## config.mk

```make
export PLATFORM = asap7
export DESIGN_NAME = instr_encoder_loader
export DESIGN_NICKNAME = d
export VERILOG_FILES = /design/src/rtl/instr_encoder_loader.sv
export SDC_FILE = /design/constraint.sdc
export NUM_CORES = 1
export LEC_CHECK = 0
export BUFFER_PORTS_ARGS = -buffer_cell BUFx2_ASAP7_75t_R
export CAP_MARGIN = 10
export CORE_ASPECT_RATIO = 0.5
export CORE_MARGIN = 1.2
export CORE_UTILIZATION = 53
export CORNER = TC
export CTS_CLUSTER_DIAMETER = 30
export DETAILED_ROUTE_END_ITERATION = 10
export PLACE_DENSITY_LB_ADDON = 0.1
export SYNTH_ARGS = -nofsm -noshare
export SYNTH_HDL_FRONTEND = slang
export SYNTH_SLANG_ARGS = --single-unit
```

## constraint.sdc

```tcl
# times in ps, capacitances in fF
create_clock -name clk -period 280 [get_ports clk]
set_clock_uncertainty 5 [all_clocks]
set_input_delay 28 -clock clk [delete_from_list [all_inputs] [get_ports clk]]
set_output_delay 28 -clock clk [all_outputs]
set_load 3 [all_outputs]
```

## src/rtl/instr_encoder_loader.sv

```systemverilog
// Encodes abstract ALU/load operations into RV32 instruction words, queues them in a small
// FIFO and streams them into instruction memory. Optional build macro: ILLEGAL_TRAP_EN.
module instr_encoder_loader #(
  parameter int DEPTH  = 4,
  parameter int ADDR_W = 8
) (
  input  logic              clk,
  input  logic              rst_n,
  input  logic              start,
  input  logic [ADDR_W-1:0] base_addr,
  input  logic              in_valid,
  output logic              in_ready,
  input  logic              in_last,
  input  logic [3:0]        in_alu_op,
  input  logic              in_load,
  input  logic [4:0]        in_rd,
  input  logic [4:0]        in_rs1,
  input  logic [4:0]        in_rs2,
  input  logic [11:0]       in_imm,
  output logic              imem_we,
  output logic [ADDR_W-1:0] imem_addr,
  output logic [31:0]       imem_wdata,
  input  logic              imem_ready,
  output logic              busy,
  output logic              done,
  output logic              err,
  output logic [ADDR_W-1:0] count
);

  localparam int PTR_W = (DEPTH > 1) ? $clog2(DEPTH) : 1;
  localparam int OCC_W = PTR_W + 1;
  localparam logic [OCC_W-1:0] OCC_FULL = OCC_W'(DEPTH);
  localparam logic [31:0] NOP_WORD = 32'h0000_0013;

  typedef enum logic [1:0] {
    ST_IDLE  = 2'd0,
    ST_RUN   = 2'd1,
    ST_DRAIN = 2'd2,
    ST_DONE  = 2'd3
  } state_t;

  // Returns {legal, word}; word is meaningless when legal is 0.
  function automatic logic [32:0] encode_op(
    input logic        load,
    input logic [3:0]  alu_op,
    input logic [4:0]  rd,
    input logic [4:0]  rs1,
    input logic [4:0]  rs2,
    input logic [11:0] imm
  );
    logic [31:0] word;
    logic        legal;
    word  = 32'h0000_0000;
    legal = 1'b1;
    case ({load, alu_op})
      5'b1_0000: word = {imm, rs1, 3'b010, rd, 7'b0000011};
      5'b0_0001: word = {7'b0000000, rs2, rs1, 3'b000, rd, 7'b0110011};
      5'b0_0010: word = {7'b0100000, rs2, rs1, 3'b000, rd, 7'b0110011};
      5'b0_0011: word = {7'b0000000, rs2, rs1, 3'b110, rd, 7'b0110011};
      5'b0_0100: word = {7'b0000000, rs2, rs1, 3'b111, rd, 7'b0110011};
      5'b0_0101: word = {7'b0000000, rs2, rs1, 3'b100, rd, 7'b0110011};
      default: begin
        word  = 32'h0000_0000;
        legal = 1'b0;
      end
    endcase
    return {legal, word};
  endfunction

  state_t             state_r;
  state_t             state_nxt_s;
  logic [31:0]        fifo_mem_r [DEPTH];
  logic [PTR_W-1:0]   wr_ptr_r;
  logic [PTR_W-1:0]   rd_ptr_r;
  logic [OCC_W-1:0]   occ_r;
  logic [ADDR_W-1:0]  addr_r;
  logic [ADDR_W-1:0]  count_r;
  logic               err_r;

  logic               fifo_full_s;
  logic               fifo_empty_s;
  logic               in_ready_s;
  logic               accept_s;
  logic               push_s;
  logic               pop_s;
  logic               trap_s;
  logic               start_s;
  logic [32:0]        enc_s;
  logic               legal_s;
  logic [31:0]        push_word_s;

  assign fifo_full_s  = (occ_r == OCC_FULL);
  assign fifo_empty_s = (occ_r == {OCC_W{1'b0}});
  assign in_ready_s   = (state_r == ST_RUN) && !fifo_full_s;
  assign accept_s     = in_valid && in_ready_s;
  assign pop_s        = !fifo_empty_s && imem_ready;
  assign start_s      = (state_r == ST_IDLE) && start;

  assign enc_s   = encode_op(in_load, in_alu_op, in_rd, in_rs1, in_rs2, in_imm);
  assign legal_s = enc_s[32];

`ifdef ILLEGAL_TRAP_EN
  // Illegal requests complete the handshake but never reach the FIFO.
  assign push_word_s = enc_s[31:0];
  assign push_s      = accept_s && legal_s;
  assign trap_s      = accept_s && !legal_s;
`else
  assign push_word_s = legal_s ? enc_s[31:0] : NOP_WORD;
  assign push_s      = accept_s;
  assign trap_s      = 1'b0;
`endif

  // Session state register.
  always_ff @(posedge clk) begin
    if (!rst_n) begin
      state_r <= ST_IDLE;
    end else begin
      state_r <= state_nxt_s;
    end
  end

  // Next-state logic; DRAIN waits until the last queued word has been written.
  always_comb begin
    state_nxt_s = state_r;
    case (state_r)
      ST_IDLE: begin
        if (start) begin
          state_nxt_s = ST_RUN;
        end else begin
          state_nxt_s = ST_IDLE;
        end
      end
      ST_RUN: begin
        if (accept_s && in_last) begin
          state_nxt_s = ST_DRAIN;
        end else begin
          state_nxt_s = ST_RUN;
        end
      end
      ST_DRAIN: begin
        if (fifo_empty_s) begin
          state_nxt_s = ST_DONE;
        end else begin
          state_nxt_s = ST_DRAIN;
        end
      end
      ST_DONE:  state_nxt_s = ST_IDLE;
      default:  state_nxt_s = ST_IDLE;
    endcase
  end

  // FIFO pointers and occupancy.
  always_ff @(posedge clk) begin
    if (!rst_n) begin
      wr_ptr_r <= {PTR_W{1'b0}};
      rd_ptr_r <= {PTR_W{1'b0}};
      occ_r    <= {OCC_W{1'b0}};
    end else begin
      if (push_s) begin
        wr_ptr_r <= wr_ptr_r + PTR_W'(1);
      end
      if (pop_s) begin
        rd_ptr_r <= rd_ptr_r + PTR_W'(1);
      end
      case ({push_s, pop_s})
        2'b10:   occ_r <= occ_r + OCC_W'(1);
        2'b01:   occ_r <= occ_r - OCC_W'(1);
        default: occ_r <= occ_r;
      endcase
    end
  end

  // FIFO storage; contents are only observable through the occupancy-gated head.
  always_ff @(posedge clk) begin
    if (push_s) begin
      fifo_mem_r[wr_ptr_r] <= push_word_s;
    end
  end

  // Write address, written-word count and sticky error flag.
  always_ff @(posedge clk) begin
    if (!rst_n) begin
      addr_r  <= {ADDR_W{1'b0}};
      count_r <= {ADDR_W{1'b0}};
      err_r   <= 1'b0;
    end else if (start_s) begin
      addr_r  <= base_addr;
      count_r <= {ADDR_W{1'b0}};
      err_r   <= 1'b0;
    end else begin
      if (pop_s) begin
        addr_r  <= addr_r + ADDR_W'(1);
        count_r <= count_r + ADDR_W'(1);
      end
      if (trap_s) begin
        err_r <= 1'b1;
      end
    end
  end

  assign in_ready   = in_ready_s;
  assign imem_we    = !fifo_empty_s;
  assign imem_addr  = addr_r;
  assign imem_wdata = fifo_empty_s ? 32'h0000_0000 : fifo_mem_r[rd_ptr_r];
  assign busy       = (state_r != ST_IDLE);
  assign done       = (state_r == ST_DONE);
  assign err        = err_r;
  assign count      = count_r;

endmodule

```

## asap7_excerpts/config.mk

```make
# From asap7/config.mk (excerpt)
# The design's config.mk overrides what is set with ?=.
export DONT_USE_CELLS          = *x1p*_ASAP7* *xp*_ASAP7*
export DONT_USE_CELLS          += SDF* ICG*
export IO_PLACER_H             ?= M4
export IO_PLACER_V             ?= M5
export MIN_ROUTING_LAYER       ?= M2
export MIN_CLK_ROUTING_LAYER   ?= M4
export MAX_ROUTING_LAYER       ?= M7
```

## asap7_excerpts/tech.lef

```lef
# From asap7/lef/asap7_tech_1x_201209.lef (excerpt)
LAYER M2
  TYPE ROUTING ;
  DIRECTION HORIZONTAL ;
  WIDTH 0.018 ;
  PITCH 0.045 0.036 ;
END M2
LAYER M3
  TYPE ROUTING ;
  DIRECTION VERTICAL ;
  PITCH 0.036 ;
  WIDTH 0.018 ;
END M3
LAYER M4
  TYPE ROUTING ;
  DIRECTION HORIZONTAL ;
  PITCH 0.048 ;
  WIDTH 0.024 ;
END M4
LAYER M5
  TYPE ROUTING ;
  DIRECTION VERTICAL ;
  PITCH 0.048 ;
  WIDTH 0.024 ;
END M5
LAYER M6
  TYPE ROUTING ;
  DIRECTION HORIZONTAL ;
  PITCH 0.064 ;
  WIDTH 0.032 ;
END M6
LAYER M7
  TYPE ROUTING ;
  DIRECTION VERTICAL ;
  PITCH 0.064 ;
  WIDTH 0.032 ;
  TYPE ROUTING ;
  DIRECTION VERTICAL ;
END M7
# From asap7/lef/asap7sc7p5t_28_R_1x_220121a.lef (excerpt)
SITE asap7sc7p5t
  CLASS CORE ;
  SIZE 0.054 BY 0.270 ;
END asap7sc7p5t
```

## asap7_excerpts/setRC.tcl

```tcl
# From asap7/setRC.tcl (excerpt)
# kohm/um and fF/um, for estimates until the routed wires are extracted.
set_layer_rc -layer M2 -resistance 4.62311E-02 -capacitance 1.84542E-01
set_layer_rc -layer M3 -resistance 3.63251E-02 -capacitance 1.53955E-01
set_layer_rc -layer M4 -resistance 2.03083E-02 -capacitance 1.89434E-01
set_layer_rc -layer M5 -resistance 1.93005E-02 -capacitance 1.71593E-01
set_layer_rc -layer M6 -resistance 1.18619E-02 -capacitance 1.76146E-01
set_layer_rc -layer M7 -resistance 1.25311E-02 -capacitance 1.47030E-01
set_wire_rc -signal -resistance 3.23151E-02 -capacitance 1.73323E-01
set_wire_rc -clock -resistance 5.13971E-02 -capacitance 1.44549E-01
```

## asap7_excerpts/cells.lib

```liberty
/* Excerpt of the cell library that the flow read, with its values unchanged. Cells: for some kinds
   of gate, the type with the most total area after synthesis of run 1. It also covers part of the
   worst setup path after synthesis of run 1. Some of that path's arcs have their delay table, with
   only the index points near the path's slews and loads. The other tables are samples, cut to their
   first index points. All files have the units and conditions of the first. Other cells, attributes
   and tables are omitted. */
/* asap7/lib/NLDM/asap7sc7p5t_AO_RVT_TT_nldm_211120.lib.gz */
library (asap7sc7p5t_AO_RVT_TT_nldm_211120) {
  delay_model : table_lookup;
  capacitive_load_unit (1,ff);
  leakage_power_unit : "1pW";
  time_unit : "1ps";
  voltage_unit : "1V";
  nom_temperature : 25;
  nom_voltage : 0.7;
  operating_conditions (PVT_0P7V_25C) {
    process : 1;
    temperature : 25;
    voltage : 0.7;
  }
  lu_table_template (delay_template_7x7_x1) {
    variable_1 : input_net_transition;
    variable_2 : total_output_net_capacitance;
  }
  power_lut_template (power_template_7x7_x1) {
    variable_1 : input_transition_time;
    variable_2 : total_output_net_capacitance;
  }
  cell (AO211x2_ASAP7_75t_R) {
    area : 0.23328;
    pin (Y) {
      direction : output;
      function : "(A1 * A2) + (B) + (C)";
      timing () {
        related_pin : "A2";
        timing_sense : positive_unate;
        timing_type : combinational;
        cell_fall (delay_template_7x7_x1) {
          index_1 ("5, 10");
          index_2 ("2.88, 5.76");
          values ( \
            "27.4083, 33.1295", \
            "28.7079, 34.4342" \
          );
        }
      }
    }
    pin (A1) {
      direction : input;
      capacitance : 0.904652;
    }
    pin (A2) {
      direction : input;
      capacitance : 0.85239;
    }
    pin (B) {
      direction : input;
      capacitance : 0.820134;
    }
    pin (C) {
      direction : input;
      capacitance : 0.859869;
    }
  }
  cell (AO21x1_ASAP7_75t_R) {
    area : 0.08748;
    leakage_power () {
      value : 121.333;
    }
    pin (Y) {
      direction : output;
      function : "(A1 * A2) + (B)";
      internal_power () {
        related_pin : "B";
        when : "(!A1 * !A2)";
        rise_power (power_template_7x7_x1) {
          index_1 ("5, 10");
          index_2 ("0.72, 1.44, 2.88");
          values ( \
            "0.101072, 0.105126, 0.108445", \
            "0.096912, 0.100737, 0.104178" \
          );
        }
      }
    }
    pin (A1) {
      direction : input;
      capacitance : 0.556025;
    }
    pin (A2) {
      direction : input;
      capacitance : 0.57002;
    }
    pin (B) {
      direction : input;
      capacitance : 0.570737;
    }
  }
}
/* asap7/lib/NLDM/asap7sc7p5t_INVBUF_RVT_TT_nldm_220122.lib.gz */
library (asap7sc7p5t_INVBUF_RVT_TT_nldm_211120) {
  lu_table_template (delay_template_7x7_x1) {
    variable_1 : input_net_transition;
    variable_2 : total_output_net_capacitance;
  }
  cell (BUFx6f_ASAP7_75t_R) {
    area : 0.1458;
    pin (Y) {
      direction : output;
      function : "A";
      timing () {
        related_pin : "A";
        timing_sense : positive_unate;
        timing_type : combinational;
        cell_rise (delay_template_7x7_x1) {
          index_1 ("10, 20, 40");
          index_2 ("2.88, 5.76, 11.52");
          values ( \
            "16.4199, 18.8364, 23.095", \
            "19.7255, 22.1322, 26.3731", \
            "24.7103, 27.1907, 31.4782" \
          );
        }
      }
    }
    pin (A) {
      direction : input;
      capacitance : 1.20287;
    }
  }
  cell (INVx4_ASAP7_75t_R) {
    area : 0.08748;
    pin (Y) {
      direction : output;
      function : "!A";
      timing () {
        related_pin : "A";
        timing_sense : negative_unate;
        timing_type : combinational;
        cell_rise (delay_template_7x7_x1) {
          index_1 ("10, 20, 40, 80");
          index_2 ("5.76, 11.52, 23.04");
          values ( \
            "11.3026, 17.0486, 28.6026", \
            "14.9496, 20.9625, 32.5006", \
            "20.2065, 28.0286, 40.0879", \
            "27.3178, 38.2356, 54.0581" \
          );
        }
      }
    }
    pin (A) {
      direction : input;
      capacitance : 2.33645;
    }
  }
}
/* asap7/lib/NLDM/asap7sc7p5t_OA_RVT_TT_nldm_211120.lib.gz */
library (asap7sc7p5t_OA_RVT_TT_nldm_211120) {
  cell (OA211x2_ASAP7_75t_R) {
    area : 0.11664;
    leakage_power () {
      value : 158.446;
    }
    pin (Y) {
      direction : output;
      function : "(A1 * B * C) + (A2 * B * C)";
    }
    pin (A1) {
      direction : input;
      capacitance : 0.488092;
    }
    pin (A2) {
      direction : input;
      capacitance : 0.516908;
    }
    pin (B) {
      direction : input;
      capacitance : 0.393812;
    }
    pin (C) {
      direction : input;
      capacitance : 0.404454;
    }
  }
}
/* asap7/lib/NLDM/asap7sc7p5t_SEQ_RVT_TT_nldm_220123.lib */
library (asap7sc7p5t_SEQ_RVT_TT_nldm_220123) {
  lu_table_template (delay_template_7x7) {
    variable_1 : input_net_transition;
    variable_2 : total_output_net_capacitance;
  }
  power_lut_template (passive_power_template_7x1) {
    variable_1 : input_transition_time;
  }
  cell (DFFHQNx1_ASAP7_75t_R) {
    area : 0.2916;
    leakage_power () {
      value : 229.737;
    }
    pin (QN) {
      direction : output;
      function : "IQN";
      timing () {
        related_pin : "CLK";
        timing_sense : non_unate;
        timing_type : rising_edge;
        cell_fall (delay_template_7x7) {
          index_1 ("5, 10");
          index_2 ("1.44, 2.88, 5.76, 11.52");
          values ( \
            "50.6291, 58.9449, 71.3712, 92.0028", \
            "52.3665, 60.6831, 73.1098, 93.7363" \
          );
        }
      }
    }
    pin (CLK) {
      direction : input;
      capacitance : 0.474736;
      internal_power () {
        when : "(!D * !QN)";
        fall_power (passive_power_template_7x1) {
          index_1 ("5, 10, 20");
          values ( \
            "0.573837, 0.570405, 0.564506" \
          );
        }
      }
    }
    pin (D) {
      direction : input;
      capacitance : 0.558822;
    }
    ff (IQN,IQNN) {
      clocked_on : "CLK";
      next_state : "!D";
    }
  }
}
/* asap7/lib/NLDM/asap7sc7p5t_SIMPLE_RVT_TT_nldm_211120.lib.gz */
library (asap7sc7p5t_SIMPLE_RVT_TT_nldm_211120) {
  lu_table_template (delay_template_7x7_x1) {
    variable_1 : input_net_transition;
    variable_2 : total_output_net_capacitance;
  }
  cell (AND2x4_ASAP7_75t_R) {
    area : 0.1458;
    pin (Y) {
      direction : output;
      function : "(A * B)";
      timing () {
        related_pin : "A";
        timing_sense : positive_unate;
        timing_type : combinational;
        cell_fall (delay_template_7x7_x1) {
          index_1 ("40, 80");
          index_2 ("2.88, 5.76, 11.52");
          values ( \
            "31.4456, 34.5488, 39.899", \
            "40.9609, 44.3947, 49.9435" \
          );
        }
      }
    }
    pin (A) {
      direction : input;
      capacitance : 1.02282;
    }
    pin (B) {
      direction : input;
      capacitance : 0.986417;
    }
  }
  cell (AND3x1_ASAP7_75t_R) {
    area : 0.08748;
    pin (Y) {
      direction : output;
      function : "(A * B * C)";
      timing () {
        related_pin : "C";
        timing_sense : positive_unate;
        timing_type : combinational;
        cell_rise (delay_template_7x7_x1) {
          index_1 ("5, 10, 20, 40");
          index_2 ("0.72, 1.44");
          values ( \
            "23.3016, 27.0503", \
            "24.2844, 28.0267", \
            "26.0358, 29.7683", \
            "28.9377, 32.7618" \
          );
        }
      }
    }
    pin (A) {
      direction : input;
      capacitance : 0.589755;
    }
    pin (B) {
      direction : input;
      capacitance : 0.553015;
    }
    pin (C) {
      direction : input;
      capacitance : 0.55229;
    }
  }
}
```

# Word level (Yosys, flattened, before mapping)
# Memories as Yosys holds them, arrays and structs flattened. A register that Yosys moved wholly into a read port is not among the register bits.
# Index checks and enable logic that the tools add are counted.
# Widths: inputs -> output; s select.
dict set report word_totals {
  elab_cells 55
  reg_bits 25
  input_bits 46
  n_memories 1
  mem_bits_rw 128
  output_inout_bits 53
}
dict set report op_classes {
  mux 15
  bitwise_logic 1
  eq_ne 12
  addsub 6
  n_reduce_logical 14
}
# name depth width rd rd_ports_with_merged_regs write_ports line
set memory_table {}
lappend memory_table {fifo_mem_r 4 32 1 1 1 72} ;# logic [31:0] fifo_mem_r [DEPTH];
# op count
set op_table {}
lappend op_table {{$pmux 32 s6} 1}
lappend op_table {{$mux 32} 2}
lappend op_table {{$add 8x1->8 const B} 2}
lappend op_table {{$mux 8} 2}
lappend op_table {{$eq 5x2->1 const B} 2}
lappend op_table {{$eq 5x3->1 const B} 2}
lappend op_table {{$pmux 2 s4} 1}
lappend op_table {{$eq 2x2->1 const B} 3}
lappend op_table {{$mux 2} 3}
lappend op_table {{$pmux 3 s2} 1}
lappend op_table {{$reduce_bool 2->1} 3}
lappend op_table {{$reduce_or 6->1} 1}
lappend op_table {{$eq 5x1->1 const B} 1}
lappend op_table {{$eq 5x5->1 const B} 1}
lappend op_table {{$logic_and 1x1->1} 5}
lappend op_table {{$mux 1} 5}
lappend op_table {{$add 2x1->2 const B} 2}
lappend op_table {{$eq 2x1->1 const B} 2}
lappend op_table {{$add 3x1->3 const B} 1}
lappend op_table {{$eq 3x3->1 const B} 1}
lappend op_table {{$logic_not 3->1} 1}
lappend op_table {{$sub 3x1->3 const B} 1}
lappend op_table {{$logic_not 1->1} 2}
lappend op_table {{$logic_not 2->1} 1}
lappend op_table {{2 further kinds} 2}

# Depth between registers and ports, before layout
# Gate-level depths: netlist of run 1.
dict set report logic_depth {
  word_depth 7
  depth_mapped 8
  mapped_depth_nobuf 6
}

# Worst setup path after synthesis of run 1
# Ideal clock, no wire load.
dict set report synth_path {
  path_type {register to register}
  startpoint {register occ_r[0]}
  endpoint {memory fifo_mem_r[3][18]}
  path_stages_with_launch 9
  arrival_ps 268.0
  path_slack_ps -10.7
  required_time_ps 257.3
  synth_period_minus_slack_ps 290.7
  path_buffers 2
  setup_ps 17.7
  cell_sequence {DFFHQNx1 AND2x4 AO211x2 INVx4 AND4x1 BUFx6f BUFx6f AND3x1 AO21x2}
}
dict set report synth_via {
  elab_chain_cells 6
}
# element line
set synth_lines {}
lappend synth_lines {{from (decl)} 75} ;# logic [OCC_W-1:0] occ_r;
lappend synth_lines {{from (signal assigned)} 157} ;# occ_r <= {OCC_W{1'b0}};
lappend synth_lines {{from (signal assigned)} 166} ;# 2'b10: occ_r <= occ_r + OCC_W'(1);
lappend synth_lines {{from (signal assigned)} 167} ;# 2'b01: occ_r <= occ_r - OCC_W'(1);
lappend synth_lines {{$eq 3x3->1} 92} ;# assign fifo_full_s = (occ_r == OCC_FULL);
lappend synth_lines {{$logic_not 1->1} 94} ;# assign in_ready_s = (state_r == ST_RUN) && !fifo_full_s;
lappend synth_lines {{$logic_and 1x1->1} 94}
lappend synth_lines {{via in_ready} 12} ;# output logic in_ready,
lappend synth_lines {{$logic_and 1x1->1} 95} ;# assign accept_s = in_valid && in_ready_s;
lappend synth_lines {{$mux 1} 175} ;# if (push_s) begin
lappend synth_lines {{$mux 1 (implied by the code)} 176} ;# fifo_mem_r[wr_ptr_r] <= push_word_s;
lappend synth_lines {{to (decl)} 72}
# The timed path passes the listed nets, and every way through them passes these cells.

# The excerpt's cells in the synthesized netlist of run 1
# cell count area_um2
set synth_cells_by_type {}
lappend synth_cells_by_type {DFFHQNx1 135 39.366}
lappend synth_cells_by_type {AO21x1 85 7.436}
lappend synth_cells_by_type {OA211x2 57 6.648}
lappend synth_cells_by_type {AND3x1 42 3.674}
lappend synth_cells_by_type {BUFx6f 11 1.604}
lappend synth_cells_by_type {AO211x2 1 0.233}
lappend synth_cells_by_type {AND2x4 1 0.146}
lappend synth_cells_by_type {INVx4 1 0.087}
lappend synth_cells_by_type {{other types (24)} 444 37.179}
lappend synth_cells_by_type {total 777 96.374}

# Worst setup path after synthesis of run 1, arc by arc
# Ideal clock, no wire load.
dict set report synth_path_start {
  path_type {register to register}
  launch_clock_arrival_ps 0.0
}
# cell pins edges input_transition_ps fanout load_fF cell_delay_ps
set synth_path_arcs {}
lappend synth_path_arcs {DFFHQNx1 {CLK to QN} {rise to fall} 0.0 7 5.23 67.3}
lappend synth_path_arcs {AND2x4 {A to Y} {fall to fall} 49.8 2 1.97 32.8}
lappend synth_path_arcs {AO211x2 {A2 to Y} {fall to fall} 9.7 6 5.17 33.2}
lappend synth_path_arcs {INVx4 {A to Y} {fall to rise} 23.1 8 7.37 17.5}
lappend synth_path_arcs {AND4x1 {D to Y} {rise to rise} 21.4 1 1.20 35.0}
lappend synth_path_arcs {BUFx6f {A to Y} {rise to rise} 19.3 10 6.62 22.5}
lappend synth_path_arcs {BUFx6f {A to Y} {rise to rise} 14.1 10 5.27 19.8}
lappend synth_path_arcs {AND3x1 {C to Y} {rise to rise} 12.1 1 0.57 23.9}
lappend synth_path_arcs {AO21x2 {B to Y} {rise to rise} 11.8 1 0.56 16.0}
dict set report synth_path_end {
  arrival_ps 268.0
  required_time_ps 257.3
  path_slack_ps -10.7
}

==> results of run 1 <==
power groups by stage:
stage / registers (µW) / clock network (µW) / logic (µW)
5_1_grt: 846 / 554 / 507
3_5_place_dp: 848 / 0 / 396
4_1_cts: 830 / 536 / 435
6_report: 841 / 533 / 485
3_3_place_gp: 848 / 0 / 394
2_1_floorplan: 845 / 0 / 340
metrics by stage:
step	area (µm²)	worst slack, ps	TNS (ps)	instances	total power, µW
5_1_grt	126	-65.4	-3099	1074	1910
4_1_cts	118	-54.6	-1461	1039	1800
2_1_floorplan	97.1	-8.10	-112	780	1190
3_5_place_dp	104	2.41	0	917	1240
3_3_place_gp	104	6.29	0	917	1240
6_report	126	-54.9	-2372	1074	1860
flip-flops by register name (all words and copies together), names as in the netlist, named ones only:
register and count:
count 8, fifo_mem_r 108, imem_addr 8, occ_r 3
rd_ptr_r 2, state_r 2, wr_ptr_r 2
cells in the final DEF (no fill, tap or decap), drive strengths merged:
master  count
OA211      57
AO211       1
BUF       275
AND4        5
OR2        13
OR3         7
AOI21       3
AO21       91
INV        96
TIELO       4
XNOR2       8
DFFHQN    135
NAND2      75
AOI22       1
OA21       58
OR4         7
XOR2        1
AO32        8
AND2       58
NOR2       48
OAI21       6
AND3       43
AOI211      1
OR5         5
cell families (layout without fill, tap and decap cells):
logic type / after synthesis / after routing / synth area share
other: 1 / 4 / 0.000454
AO/OA/AOI/OAI: 226 / 226 / 0.240
AND/OR/NAND/NOR: 261 / 261 / 0.241
XOR/XNOR: 9 / 9 / 0.0151
flip-flops: 135 / 135 / 0.408
buffers and inverters: 145 / 371 / 0.0947
routing by layer:
| layer | vias to the layer above | track usage |
|---|---|---|
| M7 | - | 0 |
| M6 | 0 | 0 |
| M5 | 0 | 0.0235 |
| M4 | 76 | 0.0313 |
| M3 | 504 | 0.198 |
| M2 | 4130 | 0.240 |
| M1 | 3016 | - |
cell type report:
class / instances / area, µm² / area share
multi-input cells: 496 / 50.5 / 0.399
flip-flops and latches: 135 / 39.4 / 0.312
repair buffers: 255 / 25.9 / 0.205
inverters: 85 / 3.82 / 0.0302
clock buffers: 20 / 3.72 / 0.0294
well taps: 68 / 1.98 / 0.0157
clock inverters: 11 / 0.919 / 0.00727
tie cells: 4 / 0.175 / 0.00138
worst max-delay path, delay by kind of cell (launching register included):
family,cells,cell delay (ps)
AO/OA/AOI/OAI,2,59
buffers and inverters,3,77
flip-flops,1,65
AND/OR/NAND/NOR,1,10
how the worst min path moves through the flow:
stage | from | slack (ps) | endpoint | cells after the start
after detailed placement | fifo_mem_r[0][4] | 50 | fifo_mem_r[0][4] | 1
final | in_imm[2] | 5 | fifo_mem_r[2][22] | 4
after global placement | fifo_mem_r[1][4] | 50 | fifo_mem_r[1][4] | 1
after floorplan | base_addr[6] | 33 | imem_addr[6] | 1
after global routing | in_imm[1] | 2 | fifo_mem_r[3][21] | 4
after CTS | in_load | 2 | fifo_mem_r[0][14] | 4
repair_timing:
item,CTS,global route
hold buffers,75,0
setup buffers,10,18
gates cloned,6,19
endpoints found under the hold margin,97,0
endpoints found under the setup margin,31,126
resized for setup,37,98
pin swaps,2,38
==> results_dict.tcl, run 1 <==
set metrics [dict create \
    status "complete, but fails checks" \
    violations "setup timing" \
    power.density_nw_per_um2 14700 \
    gp_congestion 0.520 \
    cp-end-kind "primary output" \
    crit_path_end "imem_wdata[24]" \
    p_sw_uw 520 \
    path_clk_slew_ps 17 \
    drt_iter0_markers 118 \
    synth_area_leaders "DFFHQNx1, AO21x1, OA211x2" \
    route.detailed.drc 0 \
    vias 7726 \
    ys_ff_latch 135 \
    highest_layer "M5" \
    synth_top_area_frac 0.408 \
    setup_viol_count_final 123 \
    timing.hold.ws_ps 5.48 \
    worstSetupPathType "reg2out" \
    ant_nets 0 \
    synth_top_area_cell "DFFHQNx1" \
    setup.worst_path.start_class "register" \
    initial_utilization 0.552 \
    synthTopCellsByCount "DFFHQNx1, AO21x1, INVx1, NAND2x1, OA21x2" \
    fin_crit_sh 1.20 \
    async_flop_share 0 \
    gr-total-overflow 0 \
    arrival_ps 302 \
    swShare 0.280 \
    reg2reg_depth 9 \
    area_delta_synth_final_pct 31.1 \
    worst_pin_slew_ps 109 \
    synth_cells 777 \
    hp-class "in2reg" \
    clock_latency_ps 83 \
    crit_chain "BUFx6f -> BUFx12f -> NAND2x1 -> OA211x2 -> OA21x2 -> BUFx2" \
    n_fill_cell 860 \
    ys_warn_count 1 \
    num_antenna_cells 0 \
    cts_htree_levels 4 \
    crit_required_ps 247 \
    leakage_uw 0.148 \
    grt.total_usage 0.102 \
    die_h_um 11.9 \
    yosysMostFrequentCell "DFFHQNx1" \
    wl_um 2350 \
    grt_max_degree 44 \
    clkPwrFrac 0.287 \
    wl_m2_um 921 \
    grt_pass1_vias 7041 \
    die_x_um 21.5 \
    dieArea_um2 256 \
    max_slew_margin 0.658 \
    clkSinkCount 135 \
    core_area_um2 174 \
    slowest_stage "DFFHQNx3" \
    drive_gt1_frac 0.515 \
    rsz0062_at_grt "true" \
    rr_endpoint "fifo_mem_r[0][15]" \
    post-dp-hpwl_um 1280 \
    combinationalPowerShare 0.261 \
    fin_crit_ps 335 \
    yosysUniqueCellTypes 32 \
    drv_cap 0 \
    cts-root-buf "BUFx4" \
    wl_m4_um 305 \
    slowest_delay_ps 65 \
    seq_area_frac_synth 0.408 \
    syn_area_um2 96.4 \
    finalMaxSlewViolations 0 \
    port_buffers 94 \
    finalHoldViolations 0 \
    rows 34 \
    ir_worst_vdd_mv 4.92 \
    setup_slack_ps -54.9 \
    seq_power_share 0.452 \
    max_freq_mhz 2990 \
    internal_power_uw 1340 \
    wl_per_cell_um 2.18 \
    timing.rr.start "occ_r[0]" \
    cts.path.max_buffers 2 \
    first_pass_iters 4 \
    fin_util 0.724 \
    synthFlopType "DFFHQNx1" \
    vias_per_cell 7.19 \
    ioPinCount 99 \
    worstPathMaxFanout 15 \
    avgSynthCellArea_um2 0.124 \
    rrSetupSlack_ps -17 \
    grt_pass1_wl_um 3350 \
    nets 1040 \
    cts_tree "built" \
    cts_made_buffers 17 \
    dr_wl_m3_um 1060 \
]
No activity file was read; power rests on OpenSTA's default activity.
==> run 2: changes to the inputs <==
==> constraint.sdc (replaced) <==
# times in ps, capacitances in fF
create_clock -name clk -period 280 [get_ports clk]
set_clock_uncertainty 5 [all_clocks]
set_input_delay 28 -clock clk [delete_from_list [all_inputs] [get_ports clk]]
set_output_delay 28 -clock clk [all_outputs]
set_load 2 [all_outputs]
==> run 2 against run 1 <==
Against the previous run:
- the flow still finishes with violations (setup timing)
- sequential cell count unchanged
- utilization down 0.19 points
- register-to-register slack better by 3 ps
- non-clock buffer count down 11
- global-route usage down 0.15 points
- largest power group unchanged
- cell count down 0.93%
- critical endpoint is now imem_wdata[26]
- die area unchanged
- combinational power down 2%
- first-iteration DRC count up 57%
- power up 7.2%
- largest cell class unchanged
- clock-buffer cell count up 4
==> results_dict.tcl, run 2 (synthesis gave the netlist of run 1 again) <==
set metrics [dict create \
    clock_latency_ps 84 \
    worst_pin_slew_ps 113 \
    max_slew_margin 0.646 \
    worst-path-buf-inv 2 \
    cp-end-kind "primary output" \
    crit_cells 5 \
    clkSinkCount 135 \
    slowest_delay_ps 86 \
    slowest_stage "DFFHQNx3" \
    arrival_ps 308 \
    timing.hold.ws_ps 4.97 \
    drive_gt1_frac 0.516 \
    cts_made_buffers 17 \
    crit_required_ps 247 \
    rr_endpoint "fifo_mem_r[1][12]" \
    rsz0062_at_grt "true" \
    setup_slack_ps -60.8 \
    fin_util 0.722 \
    nets 1029 \
    worstPathMaxFanout 26 \
    post-dp-hpwl_um 1280 \
    finalMaxSlewViolations 0 \
    dieArea_um2 256 \
    dp.cells 914 \
    power.density_nw_per_um2 15800 \
    hp-class "in2reg" \
    n_fill_cell 850 \
    grt_max_degree 44 \
    cp_top_family "flip-flops" \
    worstSetupPathType "reg2out" \
    finalHoldViolations 0 \
    first_pass_iters 4 \
    registers.top_by_ff_count "fifo_mem_r" \
    final_common_cell "BUFx2" \
    vias_per_cell 7.26 \
    instances_no_fill 1064 \
    rrSetupSlack_ps -13 \
    timing.rr.start "occ_r[1]" \
    wl_um 2320 \
    die_x_um 21.5 \
    placed_area_um2 104 \
    core_area_um2 174 \
    path_clk_slew_ps 15 \
    rows 34 \
    setup.worst_path.start_class "register" \
    die_h_um 11.9 \
    violations "setup timing" \
    max_freq_mhz 2930 \
    largest_register_ffs 108 \
    initial_utilization 0.552 \
    num_antenna_cells 0 \
    ff_latch_area_um2 39.4 \
    ir_worst_vdd_mv 5.33 \
    crit_path_end "imem_wdata[26]" \
    route.detailed.drc 0 \
    area_delta_synth_final_pct 30.8 \
    multiInputGateArea_um2 50.5 \
    status "complete, but fails checks" \
    final_cell_area_um2 126 \
    reg2reg_depth 9 \
    leakage_uw 0.145 \
    gr-total-overflow 0 \
    gp_congestion 0.531 \
    setup_viol_count_final 127 \
    cts-root-buf "BUFx4" \
    fin_crit_sh 1.22 \
    ioPinCount 99 \
    port_buffers 94 \
    crit_chain "BUFx10 -> NAND2x1 -> OA211x2 -> OA21x2 -> BUFx2" \
    grt.total_usage 0.100 \
    layout_common_cells "BUFx2, DFFHQNx1, AO21x1" \
    cts_tree "built" \
    cts.path.max_buffers 2 \
    grt_pass1_wl_um 3260 \
    vias 7721 \
    cts_htree_levels 4 \
    fin_crit_ps 341 \
    drv_cap 0 \
    wl_per_cell_um 2.18 \
    grt_pass1_vias 6799 \
    drt_iter0_markers 185 \
    ant_nets 0 \
]
-- run 2: cell types whose count changed in the layout (fill, tap and decap cells not counted), moves of 3 or more --
cell | before | now
AND2x2 | 37 | 43
AND2x4 | 21 | 15
BUFx10 | 18 | 21
BUFx24 | 1 | 4
BUFx6f | 36 | 27
INVx3 | 7 | 2
INVx6 | 0 | 3
NOR2x1 | 29 | 21
NOR2x2 | 19 | 27
-- run 2: how the worst min path moves through the flow --
| stage | endpoint | startpoint | cells after the start | slack, ps |
|---|---|---|---|---|
| floorplan | imem_addr[6] | base_addr[6] | 1 | 33 |
| global placement | fifo_mem_r[1][4] | fifo_mem_r[1][4] | 1 | 50 |
| detailed placement | fifo_mem_r[0][4] | fifo_mem_r[0][4] | 1 | 50 |
| CTS | fifo_mem_r[1][14] | in_alu_op[3] | 4 | 2 |
| global route | fifo_mem_r[2][21] | in_imm[1] | 4 | 2 |
| finish | fifo_mem_r[1][14] | in_alu_op[3] | 4 | 5 |
-- run 2: stage by stage --
step	power [µW]	TNS (ps)	setup WS [ps]
after CTS	1920	-1493	-57.8
after global routing	2040	-3171	-70.3
final	1990	-2131	-60.8
after detailed placement	1240	0	2.77
after floorplan	1180	-81.4	-6.74
after global placement	1230	0	5.34
-- run 2: metal layers --
metal  GRT usage  wire, µm  vias to the layer above
M1             -         -                     2994
M2         0.238       865                     4139
M3         0.193      1070                      512
M4        0.0323       316                       74
M5        0.0238        66                        2
M6             0         3                        0
M7             0         0                        -
-- run 2: repair_timing --
item                       in CTS  in global routing
setup endpoints to repair      31                138
pin swaps                       5                 30
cloned                          2                 17
hold buffers                   76                  1
setup buffers                   6                 17
hold endpoints to repair       93                  1
gates resized for setup        23                 98
-- run 2: final cells by class --
type,instances,area share
repair buffers,244,0.189
well taps,68,0.0157
flip-flops and latches,135,0.313
clock buffers,24,0.0419
inverters,85,0.0303
tie cells,4,0.00139
clock inverters,8,0.00810
multi-input cells,496,0.401
-- run 2: tightest hold or removal path, delay by kind of cell --
family,cells,cell delay [ps]
simple gates,2,40
buf+inv,1,17
compound gates,1,21
-- run 2: power breakdown --
group,total [µW],switching (µW),internal (µW)
clock network,670,257,413
logic,475,178,296
registers,848,95.7,752
total,1990,531,1460
==> run 3: changes to the inputs <==
--- a/config.mk
+++ b/config.mk
@@ -13,6 +13,7 @@
 export CORNER = TC
 export CTS_CLUSTER_DIAMETER = 30
 export DETAILED_ROUTE_END_ITERATION = 10
+export GPL_TIMING_DRIVEN = 0
 export PLACE_DENSITY_LB_ADDON = 0.1
 export SYNTH_ARGS = -nofsm -noshare
 export SYNTH_HDL_FRONTEND = slang
==> run 3 against run 2 <==
Against the previous run:
- the run still ends with setup timing unresolved
- via count increased by 2.7%
- global-route usage increased by 2.0 points
- critical path depth unchanged
- register-to-register slack got worse by 17 ps
- cell count increased by 2.7%
- wire length increased by 8.5%
- critical path type unchanged
- highest routed layer is now M5
==> results_dict.tcl, run 3 (synthesis gave the netlist of run 1 again) <==
set metrics [dict create \
    post-dp-hpwl_um 1540 \
    hp-class "in2reg" \
    cts_tree "built" \
    area_delta_synth_final_pct 38.0 \
    leakage_uw 0.163 \
    crit_chain "BUFx6f -> BUFx2 -> OA211x2 -> OA21x2 -> BUFx6f" \
    placed_area_um2 106 \
    largest_register_ffs 108 \
    route.detailed.drc 0 \
    die_h_um 11.9 \
    rsz0062_at_grt "true" \
    cpMostUsedCell "BUFx6f" \
    wl_per_cell_um 2.30 \
    dp.cells 940 \
    nets 1058 \
    core_area_um2 174 \
    ioPinCount 99 \
    power.density_nw_per_um2 15200 \
    cts-root-buf "BUFx4" \
    drive_gt1_frac 0.551 \
    grt_pass1_wl_um 3810 \
    clock_latency_ps 85 \
    gr-total-overflow 0 \
    cp-end-kind "primary output" \
    worst_pin_slew_ps 62.2 \
    status "complete, but fails checks" \
    worstSetupPathType "reg2out" \
    cts.path.max_buffers 2 \
    drv_cap 0 \
    layout_common_cells "BUFx2, DFFHQNx1, AO21x1" \
    slowest_stage "DFFHQNx1" \
    initial_utilization 0.552 \
    arrival_ps 301 \
    first_pass_iters 3 \
    ir_worst_vdd_mv 6.52 \
    final_cell_area_um2 133 \
    n_fill_cell 812 \
    grt.total_usage 0.120 \
    die_x_um 21.5 \
    dieArea_um2 256 \
    worstPathMaxFanout 10 \
    final_common_cell "BUFx2" \
    drt_iter0_markers 197 \
    cts_htree_levels 4 \
    setup_slack_ps -53.5 \
    rows 34 \
    path_clk_slew_ps 16 \
    crit_required_ps 247 \
    grt_pass1_vias 7645 \
    finalHoldViolations 0 \
    hold_depth 4 \
    fin_crit_ps 334 \
    vias 7929 \
    finalMaxSlewViolations 0 \
    registers.top_by_ff_count "fifo_mem_r" \
    vias_per_cell 7.25 \
    crit_cells 5 \
    violations "setup timing" \
    port_buffers 92 \
    instances_no_fill 1093 \
    grt_max_degree 17 \
    ant_nets 0 \
    max_slew_margin 0.806 \
    fin_crit_sh 1.19 \
    setup_viol_count_final 135 \
    max_freq_mhz 3000 \
    rrSetupSlack_ps -30 \
    reg2reg_depth 9 \
    num_antenna_cells 0 \
    worst-path-buf-inv 3 \
    cp_top_family "buffers and inverters" \
    wl_um 2520 \
    timing.hold.ws_ps 1.65 \
    slowest_delay_ps 64 \
    gp_congestion 0.553 \
    cts_made_buffers 17 \
    setup.worst_path.start_class "register" \
    clkSinkCount 135 \
]
## run 3: tightest hold or removal path, stage by stage
cell and delay, ps:
BUFx2 15, BUFx2 17, AND2x2 23, AO21x1 22
## run 3: worst paths after layout
kind	start	endpoint
worst min-delay path	in_imm[6]	fifo_mem_r[0][26]
worst max register to register	occ_r[0]	fifo_mem_r[3][18]
worst min register to register	fifo_mem_r[1][4]	fifo_mem_r[1][4]
worst max-delay path	register	imem_wdata[21]
## run 3: area by class of cell
class / instances / area (µm²) / share of cell area
Multi-Input combinational cell: 496 / 52.1 / 0.391
Sequential cell: 135 / 39.4 / 0.296
Timing Repair Buffer: 214 / 20.9 / 0.157
Buffer: 59 / 8.59 / 0.0646
Clock buffer: 23 / 4.97 / 0.0374
Inverter: 85 / 3.88 / 0.0292
Tap cell: 68 / 1.98 / 0.0149
Clock inverter: 9 / 1.08 / 0.00811
Tie cell: 4 / 0.175 / 0.00132
## run 3: per-stage QoR
step / setup slack [ps] / setup TNS (ps) / power, µW / util
floorplan: -6.74 / -81.4 / 1180 / -
global placement: -38.0 / -2255 / 1240 / 0.606
detailed placement: -38.5 / -2418 / 1240 / 0.606
CTS: -51.2 / -2605 / 1990 / 0.743
global route: -62.1 / -4042 / 2060 / 0.762
finish: -53.5 / -3054 / 2020 / 0.762
## run 3: power by group
| group | total (µW) | switching, µW | internal (µW) |
|---|---|---|---|
| registers | 862 | 110 | 753 |
| logic | 508 | 187 | 321 |
| clock network | 646 | 257 | 390 |
## run 3: metal layers
layer | vias to the layer above | wire, µm | global-route usage
M7 | - | 0 | 0
M6 | 0 | 0 | 0
M4 | 72 | 298 | 0.0352
M5 | 0 | 69 | 0.0265
M1 | 3052 | - | -
M2 | 4272 | 950 | 0.275
M3 | 533 | 1200 | 0.243
## run 3: what timing repair did
action,4_1_cts,5_1_grt
hold endpoints to repair,91,0
hold buffers,66,0
setup buffers,38,11
gates cloned,13,2
pin swaps,22,16
gates resized for setup,198,84
endpoints found under the setup margin,139,150
